<file path="config.mk">
export PLATFORM = asap7
export DESIGN_NAME = uart_rx_datapath_flat
export DESIGN_NICKNAME = d
export VERILOG_FILES = /design/src/rtl/uart_rx_datapath_if.sv /design/src/rtl/uart_rx_datapath.sv /design/src/flat_wrapper.sv
export SDC_FILE = /design/constraint.sdc
export NUM_CORES = 1
export LEC_CHECK = 0
export BUFFER_PORTS_ARGS = -buffer_cell BUFx2_ASAP7_75t_R
export CAP_MARGIN = 0
export CELL_PAD_IN_SITES_DETAIL_PLACEMENT = 1
export CELL_PAD_IN_SITES_GLOBAL_PLACEMENT = 1
export CORE_ASPECT_RATIO = 1.1
export CORE_MARGIN = 1
export CORE_UTILIZATION = 35
export CORNER = TC
export CTS_CLUSTER_DIAMETER = 20
export DETAILED_ROUTE_END_ITERATION = 10
export PLACE_DENSITY = 0.73
export SYNTH_ARGS = -nofsm -noshare
export SYNTH_HDL_FRONTEND = slang
export SYNTH_SLANG_ARGS = --single-unit
</file>
<file path="constraint.sdc">
# times in ps, capacitances in fF
create_clock -name clk -period 860 [get_ports clk]
set_input_delay 172 -clock clk [delete_from_list [all_inputs] [get_ports clk]]
set_output_delay 172 -clock clk [all_outputs]
set_load 5 [all_outputs]
</file>
<file path="src/rtl/uart_rx_datapath_if.sv">
`default_nettype none
// ============================================================================
// Module      : uart_rx_datapath_if
// Description : Received-byte status bundle from the UART RX datapath.
// Revision    : 1.0 - initial release
// ============================================================================
interface uart_rx_datapath_if #(
    parameter int DATA_WIDTH = 8
);
    logic [DATA_WIDTH-1:0] RX_data;
    logic                  data_valid;
    logic                  parity_error;
    logic                  framing_error;
    logic                  busy;

    modport master (
        output RX_data,
        output data_valid,
        output parity_error,
        output framing_error,
        output busy
    );

    modport slave (
        input RX_data,
        input data_valid,
        input parity_error,
        input framing_error,
        input busy
    );
endinterface
`default_nettype wire

</file>
<file path="src/rtl/uart_rx_datapath.sv">
`default_nettype none
// ============================================================================
// Module      : uart_rx_datapath
// Description : Oversampled UART receiver: start/data/parity/stop framing.
// Revision    : 1.0 - initial release
// ============================================================================
module uart_rx_datapath #(
    parameter int DATA_WIDTH  = 8,
    parameter int OVERSAMPLE  = 16,
    parameter int PARITY_TYPE = 0,
    parameter int SYNC_STAGES = 2
) (
    input  wire logic         clk,
    input  wire logic         reset_n,
    input  wire logic         sample_tick,
    input  wire logic         parity_enable,
    input  wire logic         RX_in,
    uart_rx_datapath_if.master status_o
);

    localparam int c_tick_w = (OVERSAMPLE > 1) ? $clog2(OVERSAMPLE) : 1;
    localparam int c_bit_w  = (DATA_WIDTH > 1) ? $clog2(DATA_WIDTH) : 1;
    localparam logic [c_tick_w-1:0] c_tick_mid  = c_tick_w'(OVERSAMPLE/2 - 1);
    localparam logic [c_tick_w-1:0] c_tick_last = c_tick_w'(OVERSAMPLE - 1);
    localparam logic [c_bit_w-1:0]  c_bit_last  = c_bit_w'(DATA_WIDTH - 1);
    localparam logic                c_par_odd   = (PARITY_TYPE != 0);

    typedef enum logic [2:0] {
        ST_IDLE   = 3'd0,
        ST_START  = 3'd1,
        ST_DATA   = 3'd2,
        ST_PARITY = 3'd3,
        ST_STOP   = 3'd4,
        ST_BREAK  = 3'd5
    } state_t;

    state_t                  state_q, state_d;
    logic [SYNC_STAGES-1:0]  sync_q;
    logic [c_tick_w-1:0]     tick_q, tick_d;
    logic [c_bit_w-1:0]      bit_q, bit_d;
    logic [DATA_WIDTH-1:0]   shift_q, shift_d;
    logic                    par_en_q, par_en_d;
    logic                    par_mis_q, par_mis_d;
    logic [DATA_WIDTH-1:0]   rx_data_q, rx_data_d;
    logic                    valid_q, valid_d;
    logic                    perr_q, perr_d;
    logic                    ferr_q, ferr_d;
    logic                    rx_s;

    assign rx_s = sync_q[SYNC_STAGES-1];

    // Synchronizer resets to the idle (mark) level so reset never fakes a start bit.
    always_ff @(posedge clk or negedge reset_n) begin
        if (!reset_n) begin
            sync_q <= '1;
        end else begin
            sync_q <= {sync_q[SYNC_STAGES-2:0], RX_in};
        end
    end

    always_ff @(posedge clk or negedge reset_n) begin
        if (!reset_n) begin
            state_q   <= ST_IDLE;
            tick_q    <= '0;
            bit_q     <= '0;
            shift_q   <= '0;
            par_en_q  <= 1'b0;
            par_mis_q <= 1'b0;
            rx_data_q <= '0;
            valid_q   <= 1'b0;
            perr_q    <= 1'b0;
            ferr_q    <= 1'b0;
        end else begin
            state_q   <= state_d;
            tick_q    <= tick_d;
            bit_q     <= bit_d;
            shift_q   <= shift_d;
            par_en_q  <= par_en_d;
            par_mis_q <= par_mis_d;
            rx_data_q <= rx_data_d;
            valid_q   <= valid_d;
            perr_q    <= perr_d;
            ferr_q    <= ferr_d;
        end
    end

    always_comb begin
        state_d   = state_q;
        tick_d    = tick_q;
        bit_d     = bit_q;
        shift_d   = shift_q;
        par_en_d  = par_en_q;
        par_mis_d = par_mis_q;
        rx_data_d = rx_data_q;
        valid_d   = 1'b0;
        perr_d    = perr_q;
        ferr_d    = ferr_q;

        if (sample_tick) begin
            case (state_q)
                ST_IDLE: begin
                    if (!rx_s) begin
                        state_d = ST_START;
                        tick_d  = '0;
                    end
                end
                ST_START: begin
                    if (tick_q == c_tick_mid) begin
                        tick_d = '0;
                        if (rx_s) begin
                            state_d = ST_IDLE;
                        end else begin
                            state_d   = ST_DATA;
                            bit_d     = '0;
                            par_en_d  = parity_enable;
                            par_mis_d = 1'b0;
                        end
                    end else begin
                        tick_d = tick_q + 1'b1;
                    end
                end
                ST_DATA: begin
                    if (tick_q == c_tick_last) begin
                        tick_d  = '0;
                        shift_d = {rx_s, shift_q[DATA_WIDTH-1:1]};
                        if (bit_q == c_bit_last) begin
                            state_d = par_en_q ? ST_PARITY : ST_STOP;
                        end else begin
                            bit_d = bit_q + 1'b1;
                        end
                    end else begin
                        tick_d = tick_q + 1'b1;
                    end
                end
                ST_PARITY: begin
                    if (tick_q == c_tick_last) begin
                        tick_d    = '0;
                        par_mis_d = rx_s ^ (^shift_q) ^ c_par_odd;
                        state_d   = ST_STOP;
                    end else begin
                        tick_d = tick_q + 1'b1;
                    end
                end
                ST_STOP: begin
                    if (tick_q == c_tick_last) begin
                        tick_d    = '0;
                        rx_data_d = shift_q;
                        perr_d    = par_en_q & par_mis_q;
                        ferr_d    = ~rx_s;
                        valid_d   = 1'b1;
                        state_d   = rx_s ? ST_IDLE : ST_BREAK;
                    end else begin
                        tick_d = tick_q + 1'b1;
                    end
                end
                ST_BREAK: begin
                    // A line held low must return high before another start is honoured.
                    if (rx_s) begin
                        state_d = ST_IDLE;
                    end
                end
                default: begin
                    state_d = ST_IDLE;
                    tick_d  = '0;
                end
            endcase
        end
    end

    assign status_o.RX_data       = rx_data_q;
    assign status_o.data_valid    = valid_q;
    assign status_o.parity_error  = perr_q;
    assign status_o.framing_error = ferr_q;
    assign status_o.busy          = (state_q != ST_IDLE);

endmodule
`default_nettype wire

</file>
<file path="src/flat_wrapper.sv">
// flat-port wrapper written by rule: the top's interface ports become plain ports
module uart_rx_datapath_flat 
#(
    parameter int DATA_WIDTH  = 8,
    parameter int OVERSAMPLE  = 16,
    parameter int PARITY_TYPE = 0,
    parameter int SYNC_STAGES = 2
)
  (clk, reset_n, sample_tick, parity_enable, RX_in, status_o_RX_data, status_o_data_valid, status_o_parity_error, status_o_framing_error, status_o_busy);
  uart_rx_datapath_if #(.DATA_WIDTH(DATA_WIDTH)) status_o_i ();
  input  wire logic clk;
  input  wire logic reset_n;
  input  wire logic sample_tick;
  input  wire logic parity_enable;
  input  wire logic RX_in;
  output wire logic [$bits(status_o_i.RX_data)-1:0] status_o_RX_data;
  output wire logic [$bits(status_o_i.data_valid)-1:0] status_o_data_valid;
  output wire logic [$bits(status_o_i.parity_error)-1:0] status_o_parity_error;
  output wire logic [$bits(status_o_i.framing_error)-1:0] status_o_framing_error;
  output wire logic [$bits(status_o_i.busy)-1:0] status_o_busy;
  assign status_o_RX_data = status_o_i.RX_data;
  assign status_o_data_valid = status_o_i.data_valid;
  assign status_o_parity_error = status_o_i.parity_error;
  assign status_o_framing_error = status_o_i.framing_error;
  assign status_o_busy = status_o_i.busy;
  uart_rx_datapath #(.DATA_WIDTH(DATA_WIDTH), .OVERSAMPLE(OVERSAMPLE), .PARITY_TYPE(PARITY_TYPE), .SYNC_STAGES(SYNC_STAGES)) u_core (.clk(clk), .reset_n(reset_n), .sample_tick(sample_tick), .parity_enable(parity_enable), .RX_in(RX_in), .status_o(status_o_i));
endmodule
</file>
==> flow_metrics.py, run 1 <==
metrics = {
    "drt": {
        "avgViaCountPerCell": 5.92,
        "drt-pass1-iter-count": 2,
        "drt-initial-drc-count": 68,
        "drt_wl_total_um": 448,
        "drc_errors": 0,
        "final_antenna_net_count": 0,
        "vias": 1788,
        "wl_per_cell_um": 1.48,
    },
    "placed_design": {
        "place_inst": 294,
        "place_congestion": 0.510,
        "portBuffers": 16,
        "place_area_um2": 30.5,
        "dpl.hpwl_um": 334,
    },
    "timing": {
        "tns_ps": 0,
        "skew_ps": 4.29,
        "setup-violations-final": 0,
        "clock.fmax_mhz": 2490,
        "worstMarginPinSlew_ps": 159,
        "timing.hold.ws_ps": 45.7,
        "final-max-slew-violation-count": 0,
        "min_period_over_period_pct": 46.7,
        "rsz0062_at_grt": "false",
        "hold_viol_final": 0,
        "relSlewSlack_pct": 50.5,
        "fin_crit_ps": 402,
    },
    "synthesis": {
        "yosysUniqueCellTypes": 32,
        "synth_top_area_share_pct": 47.0,
        "synth-seq-cells": 33,
        "synth.area.top_cells": "DFFASRHQNx1 (47%), OA21x2 (5.8%), NAND2x1 (4.9%)",
        "avgSynthCellArea_um2": 0.142,
        "netlist_area_um2": 26.6,
        "ys_warn_count": 1,
        "ys_seq_area_share_pct": 47.0,
        "syn_inst": 187,
        "yosys.area.top_type": "DFFASRHQNx1",
    },
    "floorplanning": {
        "start_util_pct": 36.1,
        "ioPinCount": 17,
        "num_rows": 33,
        "coreArea_um2": 73.6,
        "die_area_um2": 115,
        "die_w_um": 10.3,
        "die_y_um": 11.1,
    },
    "clock_network": {
        "htreeDepth": 2,
        "cts_num_sinks": 33,
        "postCtsSetupBuffers": 0,
        "cts_hold_buf": 0,
        "cts-resized-gates": 0,
        "clk_pin_slew_ps": 30,
        "cts_tree": "built",
        "root_buffer": "BUFx2",
        "cts-buffers-inserted": 5,
        "clock_latency_ps": 52,
        "clockBufferDepth": 2,
    },
    "finish": {
        "seq_area_um2": 12.5,
        "diodes": 0,
        "fillers": 488,
        "multiInputGateArea_um2": 12.2,
        "design_area_um2": 31.4,
        "final_core_util_pct": 42.7,
        "area_delta_synth_final_pct": 18.2,
        "stdcell_count": 302,
        "drive_gt1_share_pct": 25.0,
        "nets": 240,
    },
    "setup_path": {
        "endpoint_kind": "output port",
        "crit_path_start": "u_core.state_q[1]",
        "cp.arrival_ps": 230,
        "reg2regPathDepth": 5,
        "r2r-end": "u_core.state_q[1]",
        "worstSetupPathType": "reg -> out",
        "rrSetupSlack_ps": 540,
        "timing.rr.start": "u_core.state_q[1]",
        "critPathSlowestCell": "DFFASRHQNx1",
        "critPathRequiredTime_ps": 688,
        "crit_chain": "AND3x1 > INVx1 > BUFx2",
        "worstSetupEndpoint": "status_o_busy",
        "crit_fanout": 13,
        "worstSetupStartpointType": "register",
        "max_stage_delay_ps": 105,
    },
    "grt": {
        "grt_pass1_wl_um": 777,
        "globalRoutem2Util_pct": 11.0,
        "grt_pass1_vias": 1770,
        "grt_max_degree": 34,
        "track_usage_pct": 5.14,
        "grt-busiest-layer": "M2",
        "m3_usage_pct": 10.5,
        "m4_usage_pct": 1.32,
        "grt-ovfl-total": 0,
    },
    "worst_hold_path": {
        "hold_path.class": "reg -> reg",
    },
    "power": {
        "power_density_nw_per_um2": 4040,
        "leakagePower_nw": 22.5,
        "ir_worst_vdd_uv": 1180,
    },
    "job": {
        "maxCapViolCount": 0,
    },
    "run_status": {
        "status": "completed",
    },
}
## layer usage
metal	share of wire [%]	routed length, um
M7	0	0
M6	0	0
M5	3.6	16
M4	3.6	16
M3	52	235
M2	40	180
## metrics by stage
stage                     worst slack (ps)  power [mW]
after CTS                              456       0.128
final                                  458       0.127
after floorplan                        527      0.0892
after detailed placement               448      0.0945
after global placement                 455      0.0939
after global routing                   448       0.132
## area by class of cell
cell class	count	area share (%)
tie	33	4.59
sequential	33	39.8
tap	66	6.12
inverter	28	3.94
clock buffer	8	2.92
timing repair buffer	16	3.71
multi-input combinational	118	38.9
## report_power, final
| group | internal [mW] | leakage [nW] | switching, mW | total [mW] |
|---|---|---|---|---|
| Sequential | 0.0389 | 5.50 | 0.0109 | 0.0498 |
| Combinational | 0.0198 | 15.9 | 0.0238 | 0.0436 |
| Clock | 0.0185 | 1.13 | 0.0152 | 0.0337 |
## cells in the final DEF (no fill, tap or decap), drive strengths merged
master	n
XNOR2	7
OR5	2
OR4	4
OA211	1
AND3	14
NAND2	16
DFFASRHQN	33
NOR3	2
AND4	1
BUF	24
AO21	12
AO32	5
NOR2	5
XOR2	1
INV	28
TIEHI	33
OR2	2
OR3	9
AOI21	8
OAI21	5
AO22	1
OA21	15
OA22	1
AO221	1
AND2	6
## cells in the mapped netlist, drive strengths merged
master      n
AO32        5
TIEHI       1
AO22        1
AO221       1
XOR2        1
AND2        6
DFFASRHQN  33
OR3         9
OA21       15
INV        28
NOR3        2
OA22        1
AOI21       8
OA211       1
XNOR2       7
NAND2      16
NOR2        5
OR4         4
AND4        1
OR5         2
OAI21       5
AO21       12
BUF         7
OR2         2
AND3       14
## critical path, delay by kind of cell (launching register included)
kind          cells  cell delay [ps]
buf+inv           2               34
flops             1              105
simple gates      1               38
## worst min path at each step
stage / from / to / cells after the start
after CTS: u_core.sync_q[0] / u_core.sync_q[1] / 1
after global placement: u_core.sync_q[0] / u_core.sync_q[1] / 1
after global routing: u_core.sync_q[0] / u_core.sync_q[1] / 1
final: u_core.sync_q[0] / u_core.sync_q[1] / 1
after floorplan: u_core.sync_q[0] / u_core.sync_q[1] / 1
after detailed placement: u_core.sync_q[0] / u_core.sync_q[1] / 1
## flip-flops by register name, indices dropped and copies added (netlist names)
name	cells
u_core.state_q	3
u_core.status_o.framing_error	1
u_core.par_mis_q	1
u_core.status_o.RX_data	8
u_core.tick_q	4
u_core.par_en_q	1
u_core.status_o.data_valid	1
u_core.sync_q	2
u_core.shift_q	8
u_core.bit_q	3
u_core.status_o.parity_error	1
## logic make-up after synthesis
group	synth area share, %
AND/OR/NAND/NOR	21.4
AO/OA/AOI/OAI	19.7
buffers and inverters	6.80
flip-flops	47.0
XOR/XNOR	4.93
other	0.164
Note: power is estimated with default switching activity, not from simulation.
==> run 2, diff against run 1 <==
==> constraint.sdc (replaced) <==
# times in ps, capacitances in fF
create_clock -name clk -period 400 [get_ports clk]
set_input_delay 80 -clock clk [delete_from_list [all_inputs] [get_ports clk]]
set_output_delay 80 -clock clk [all_outputs]
set_load 5 [all_outputs]
==> run 2 against run 1 <==
Die area unchanged. Via count down 2.2%. Total power up 110%. Worst setup slack worse by 380 ps. Final area about the same. Wire length up 3.1%. Clock skew up 0.56 ps. Global-route usage up 0.18 points. Largest cell class unchanged. Largest power group unchanged. Highest routed layer unchanged.
==> flow_metrics.py, run 2 (same netlist as run 1, synthesis figures left out) <==
metrics = {
    "floorplanning": {
        "start_util_pct": 36.1,
        "coreArea_um2": 73.6,
        "die_area_um2": 115,
        "die_w_um": 10.3,
        "ioPinCount": 17,
        "num_rows": 33,
        "die_y_um": 11.1,
    },
    "timing": {
        "setup-violations-final": 0,
        "skew_ps": 4.85,
        "tns_ps": 0,
        "rsz0062_at_grt": "false",
        "final-max-slew-violation-count": 0,
        "relSlewSlack_pct": 52.3,
        "worstMarginPinSlew_ps": 153,
        "min_period_over_period_pct": 80.3,
        "hold_viol_final": 0,
        "clock.fmax_mhz": 3110,
        "fin_crit_ps": 321,
    },
    "grt": {
        "grt_max_degree": 34,
        "track_usage_pct": 5.32,
        "grt_pass1_wl_um": 786,
        "grt_pass1_vias": 1753,
        "grt-ovfl-total": 0,
    },
    "setup_path": {
        "r2r-end": "u_core.status_o.RX_data[2]",
        "worstSetupPathType": "reg -> reg",
        "endpoint_kind": "register",
        "rrSetupSlack_ps": 79,
        "reg2regPathDepth": 6,
        "worstSetupStartpointType": "register",
        "crit_path_start": "u_core.state_q[2]",
        "critPathRequiredTime_ps": 437,
        "cp.arrival_ps": 358,
        "crit_fanout": 18,
        "timing.rr.start": "u_core.state_q[2]",
    },
    "clock_network": {
        "cts-resized-gates": 0,
        "postCtsSetupBuffers": 0,
        "clk_pin_slew_ps": 33,
        "root_buffer": "BUFx2",
        "clock_latency_ps": 52,
        "clockBufferDepth": 2,
        "htreeDepth": 2,
        "cts-buffers-inserted": 5,
        "cts_num_sinks": 33,
        "cts_hold_buf": 0,
        "cts_tree": "built",
    },
    "drt": {
        "drc_errors": 0,
        "final_antenna_net_count": 0,
        "vias": 1748,
        "avgViaCountPerCell": 5.77,
        "drt-initial-drc-count": 38,
        "drt_wl_total_um": 462,
        "wl_per_cell_um": 1.52,
        "drt-pass1-iter-count": 2,
    },
    "run_status": {
        "status": "completed",
    },
    "worst_hold_path": {
        "worstHoldPathCells": 1,
        "hold_path.class": "in -> reg",
        "hp-start": "RX_in",
        "hold_end": "u_core.sync_q[0]",
    },
    "job": {
        "maxCapViolCount": 0,
    },
    "finish": {
        "multiInputGateArea_um2": 12.2,
        "drive_gt1_share_pct": 25.3,
        "nets": 241,
        "layout_common_cells": "DFFASRHQNx1 (33), TIEHIx1 (33), INVx1 (27)",
        "area_delta_synth_final_pct": 18.3,
        "final_core_util_pct": 42.7,
        "fillers": 486,
        "seq_area_um2": 12.5,
        "diodes": 0,
    },
    "power": {
        "power_density_nw_per_um2": 8630,
        "ir_worst_vdd_uv": 2170,
        "leakagePower_nw": 22.6,
    },
    "placed_design": {
        "place_congestion": 0.509,
        "dpl.hpwl_um": 341,
        "portBuffers": 16,
    },
}
run 2: cell count changes in the layout (fill, tap and decap cells not counted):
cell,delta
BUFx8,-2
BUFx3,+1
BUFx10,+1
INVx4,+1
run 2: cell type report:
cell class,count,area share (%)
Timing Repair Buffer,17,3.99
Clock inverter,1,0.278
Multi-Input combinational cell,118,38.9
Clock buffer,7,2.46
Tie cell,33,4.59
Inverter,28,3.94
Tap cell,66,6.12
Sequential cell,33,39.8
run 2: worst max-delay path: stages (launching register included):
cell and delay [ps]:
DFFASRHQNx1 106, INVx1 43, AND3x1 39, NAND2x1 25
INVx2 40, NAND2x1 22, OA21x2 24
run 2: how the worst max path moves through the flow:
stage	endpoint	slack, ps	depth (start not counted)
detailed placement	u_core.status_o.RX_data[4]	81	7
CTS	u_core.status_o.RX_data[4]	80	6
global placement	u_core.status_o.RX_data[2]	88	7
floorplan	u_core.state_q[0]	117	5
finish	u_core.status_o.RX_data[2]	79	6
global route	u_core.status_o.RX_data[1]	61	6
run 2: through the flow:
| step | cells | power [mW] | setup slack, ps | hold slack (ps) | cell area, um^2 |
|---|---|---|---|---|---|
| global placement | 295 | 0.203 | 87.6 | 47.0 | 30.6 |
| floorplan | 219 | 0.192 | 117 | 46.6 | 28.0 |
| CTS | 303 | 0.273 | 79.8 | 21.9 | 31.5 |
| global route | 303 | 0.284 | 60.6 | 18.5 | 31.5 |
| detailed placement | 295 | 0.205 | 80.5 | 47.6 | 30.6 |
| finish | 303 | 0.272 | 78.9 | 24.1 | 31.5 |
run 2: power by group:
group	switching (mW)	internal, mW	total [mW]
logic	0.0550	0.0435	0.0985
clock network	0.0348	0.0348	0.0696
registers	0.0201	0.0835	0.104
total	0.110	0.162	0.272
run 2: layer usage:
metal,vias to the layer above,GRT usage (%),wire length [um]
M7,-,0,0
M6,0,0,0
M5,0,2.28,17
M4,14,1.21,16
M3,52,11.4,244
M2,990,11.0,183
M1,692,-,-
==> run 3, diff against run 2 <==
--- a/config.mk
+++ b/config.mk
@@ -5,6 +5,7 @@
 export SDC_FILE = /design/constraint.sdc
 export NUM_CORES = 1
 export LEC_CHECK = 0
+export ABC_AREA = 1
 export BUFFER_PORTS_ARGS = -buffer_cell BUFx2_ASAP7_75t_R
 export CAP_MARGIN = 0
 export CELL_PAD_IN_SITES_DETAIL_PLACEMENT = 1
@@ -15,7 +16,7 @@
 export CORNER = TC
 export CTS_CLUSTER_DIAMETER = 20
 export DETAILED_ROUTE_END_ITERATION = 10
-export PLACE_DENSITY = 0.73
+export PLACE_DENSITY = 0.75
 export SYNTH_ARGS = -nofsm -noshare
 export SYNTH_HDL_FRONTEND = slang
 export SYNTH_SLANG_ARGS = --single-unit
==> constraint.sdc (replaced) <==
# times in ps, capacitances in fF
create_clock -name clk -period 280 [get_ports clk]
set_input_delay 56 -clock clk [delete_from_list [all_inputs] [get_ports clk]]
set_output_delay 56 -clock clk [all_outputs]
set_load 5 [all_outputs]
==> run 3 against run 2 <==
Final area grew 7.0%. Total power up 95%. Worst hold slack got worse by 18 ps. First-iteration DRC count fell by 18%. Sequential share of layout area fell by 2.6 points. Critical endpoint is now status_o_busy.
==> flow_metrics.py, run 3 <==
metrics = {
    "run_status": {
        "status": "completed",
    },
    "clock_network": {
        "cts_tree": "built",
        "cts_num_sinks": 33,
        "cts-resized-gates": 0,
        "clock_latency_ps": 53,
        "htreeDepth": 2,
        "clk_pin_slew_ps": 36,
        "root_buffer": "BUFx2",
        "clockBufferDepth": 2,
        "cts-buffers-inserted": 5,
    },
    "synthesis": {
        "synth_common_cells": "DFFASRHQNx1 (33), NOR2x1 (27), INVx1 (26), AO21x1 (19), NAND2x1 (13)",
        "ys_seq_area_share_pct": 44.6,
        "synth_most_common_cell": "DFFASRHQNx1",
        "ys_warn_count": 1,
        "syn_inst": 195,
        "yosysUniqueCellTypes": 29,
        "yosys.area.top_type": "DFFASRHQNx1",
        "synth-seq-cells": 33,
        "netlist_area_um2": 28.1,
        "async_flop_share_pct": 100,
        "synth_top_area_share_pct": 44.6,
        "avgSynthCellArea_um2": 0.144,
        "synth.area.top_cells": "DFFASRHQNx1 (45%), NOR2x1 (8.4%), AO21x1 (5.9%)",
        "ys.flop_type": "DFFASRHQNx1",
    },
    "timing": {
        "clock.fmax_mhz": 3690,
        "fin_crit_ps": 271,
        "min_period_over_period_pct": 96.8,
        "rsz0062_at_grt": "false",
        "relSlewSlack_pct": 70.5,
        "hold_viol_final": 0,
        "worstMarginPinSlew_ps": 94.5,
        "setup-violations-final": 0,
        "final-max-slew-violation-count": 0,
        "tns_ps": 0,
        "skew_ps": 4.86,
        "timing.hold.ws_ps": 6.55,
    },
    "placed_design": {
        "portBuffers": 16,
        "place_congestion": 0.526,
        "dpl.hpwl_um": 356,
        "place_area_um2": 32.5,
    },
    "drt": {
        "drt-pass1-iter-count": 4,
        "wl_m4_um": 17,
        "final_antenna_net_count": 0,
        "wl_m3_um": 240,
        "wl_m2_um": 196,
        "vias": 1743,
        "avgViaCountPerCell": 5.41,
        "drt_wl_total_um": 471,
        "wl_per_cell_um": 1.46,
        "drt-initial-drc-count": 31,
        "drc_errors": 0,
        "top_layer": "M5",
    },
    "power": {
        "power.share.combinational_pct": 49.6,
        "swShare_pct": 44.9,
        "switchingPower_mw": 0.238,
        "power.internal_mw": 0.292,
        "ir_worst_vdd_uv": 3520,
        "total_power_mw": 0.530,
        "seqPwrFrac_pct": 31.3,
        "power_density_nw_per_um2": 15700,
        "clkPwrFrac_pct": 19.2,
        "leakagePower_nw": 24.1,
    },
    "setup_path": {
        "reg2regPathDepth": 6,
        "critPathRequiredTime_ps": 224,
        "cp.arrival_ps": 215,
        "worstSetupStartpointType": "register",
        "worstSetupPathType": "reg -> out",
        "crit_fanout": 3,
        "endpoint_kind": "output port",
    },
    "floorplanning": {
        "num_rows": 34,
        "coreArea_um2": 77.8,
        "die_area_um2": 120,
        "die_y_um": 11.4,
        "ioPinCount": 17,
        "die_w_um": 10.5,
        "start_util_pct": 36.0,
    },
    "grt": {
        "grt-ovfl-total": 0,
        "grt_max_degree": 21,
        "grt_pass1_wl_um": 791,
        "track_usage_pct": 5.20,
        "grt_pass1_vias": 1686,
    },
    "finish": {
        "fillers": 506,
        "nets": 258,
        "drive_gt1_share_pct": 27.2,
        "design_area_um2": 33.7,
        "final_core_util_pct": 43.2,
        "layout_common_cells": "DFFASRHQNx1 (33), TIEHIx1 (33), NOR2x1 (27)",
        "diodes": 0,
        "area_delta_synth_final_pct": 20.0,
    },
    "job": {
        "maxCapViolCount": 0,
    },
    "worst_hold_path": {
        "hold_path.class": "in -> async",
    },
}
## run 3: cell families (layout without fill, tap and decap cells)
logic type                after synthesis  count (layout)  synth area share (%)
AOI/OAI and AO/OA                      46              46                  17.1
xor gates and xnor gates                9               9                  5.15
buffers and inverters                  38              65                  7.59
DFF                                    33              33                  44.6
other                                   1              33                 0.156
and+or+nand+nor                        68              68                  25.4
## run 3: final timing paths
check	from	end	slack [ps]
setup / recovery	u_core.state_q[2]	status_o_busy	9
hold / removal	reset_n	u_core.status_o.data_valid	7
setup reg to reg	u_core.tick_q[3]	u_core.status_o.RX_data[7]	10
hold reg to reg	u_core.sync_q[0]	u_core.sync_q[1]	46
max in group asynchronous	reset_n	u_core.state_q[1]	197
min in group clk	RX_in	u_core.sync_q[0]	16
## run 3: metal layers
layer  up-vias  GRT usage [%]
M2         980           11.8
M5           0           1.88
M6           0              0
M7           -              0
M4          15          0.779
M1         700              -
M3          48           10.8
## run 3: critical path, cell delays in order (launching register included)
cell	delay (ps)
DFFASRHQNx1	69
INVx2	12
BUFx3	22
OR3x1	30
BUFx2	28
## run 3: timing repair
item,CTS,global route
setup buffers,2,0
hold buffers,1,0
endpoints found under the setup margin,1,0
hold endpoints to repair,1,0
## run 3: stage by stage
stage,instances,setup WS [ps]
floorplan,227,27.6
global placement,311,16.9
detailed placement,311,13.4
CTS,322,7.10
global route,322,0.654
finish,322,9.00
## run 3: cell type report
cell class / instances / area (um^2) / area share, %
Multi-Input combinational cell: 123 / 13.4 / 39.7
Sequential cell: 33 / 12.5 / 37.2
Tap cell: 68 / 1.98 / 5.89
Timing Repair Buffer: 24 / 1.91 / 5.68
Inverter: 33 / 1.57 / 4.68
Tie cell: 33 / 1.44 / 4.29
Clock buffer: 7 / 0.773 / 2.30
Clock inverter: 1 / 0.0875 / 0.260
## run 3: power groups by stage
stage               registers (mW)  clock network (mW)  logic [mW]
CTS                          0.166               0.104       0.264
floorplan                    0.175                   0       0.218
finish                       0.166               0.102       0.262
detailed placement           0.176                   0       0.248
global placement             0.176                   0       0.246
global route                 0.167               0.107       0.277
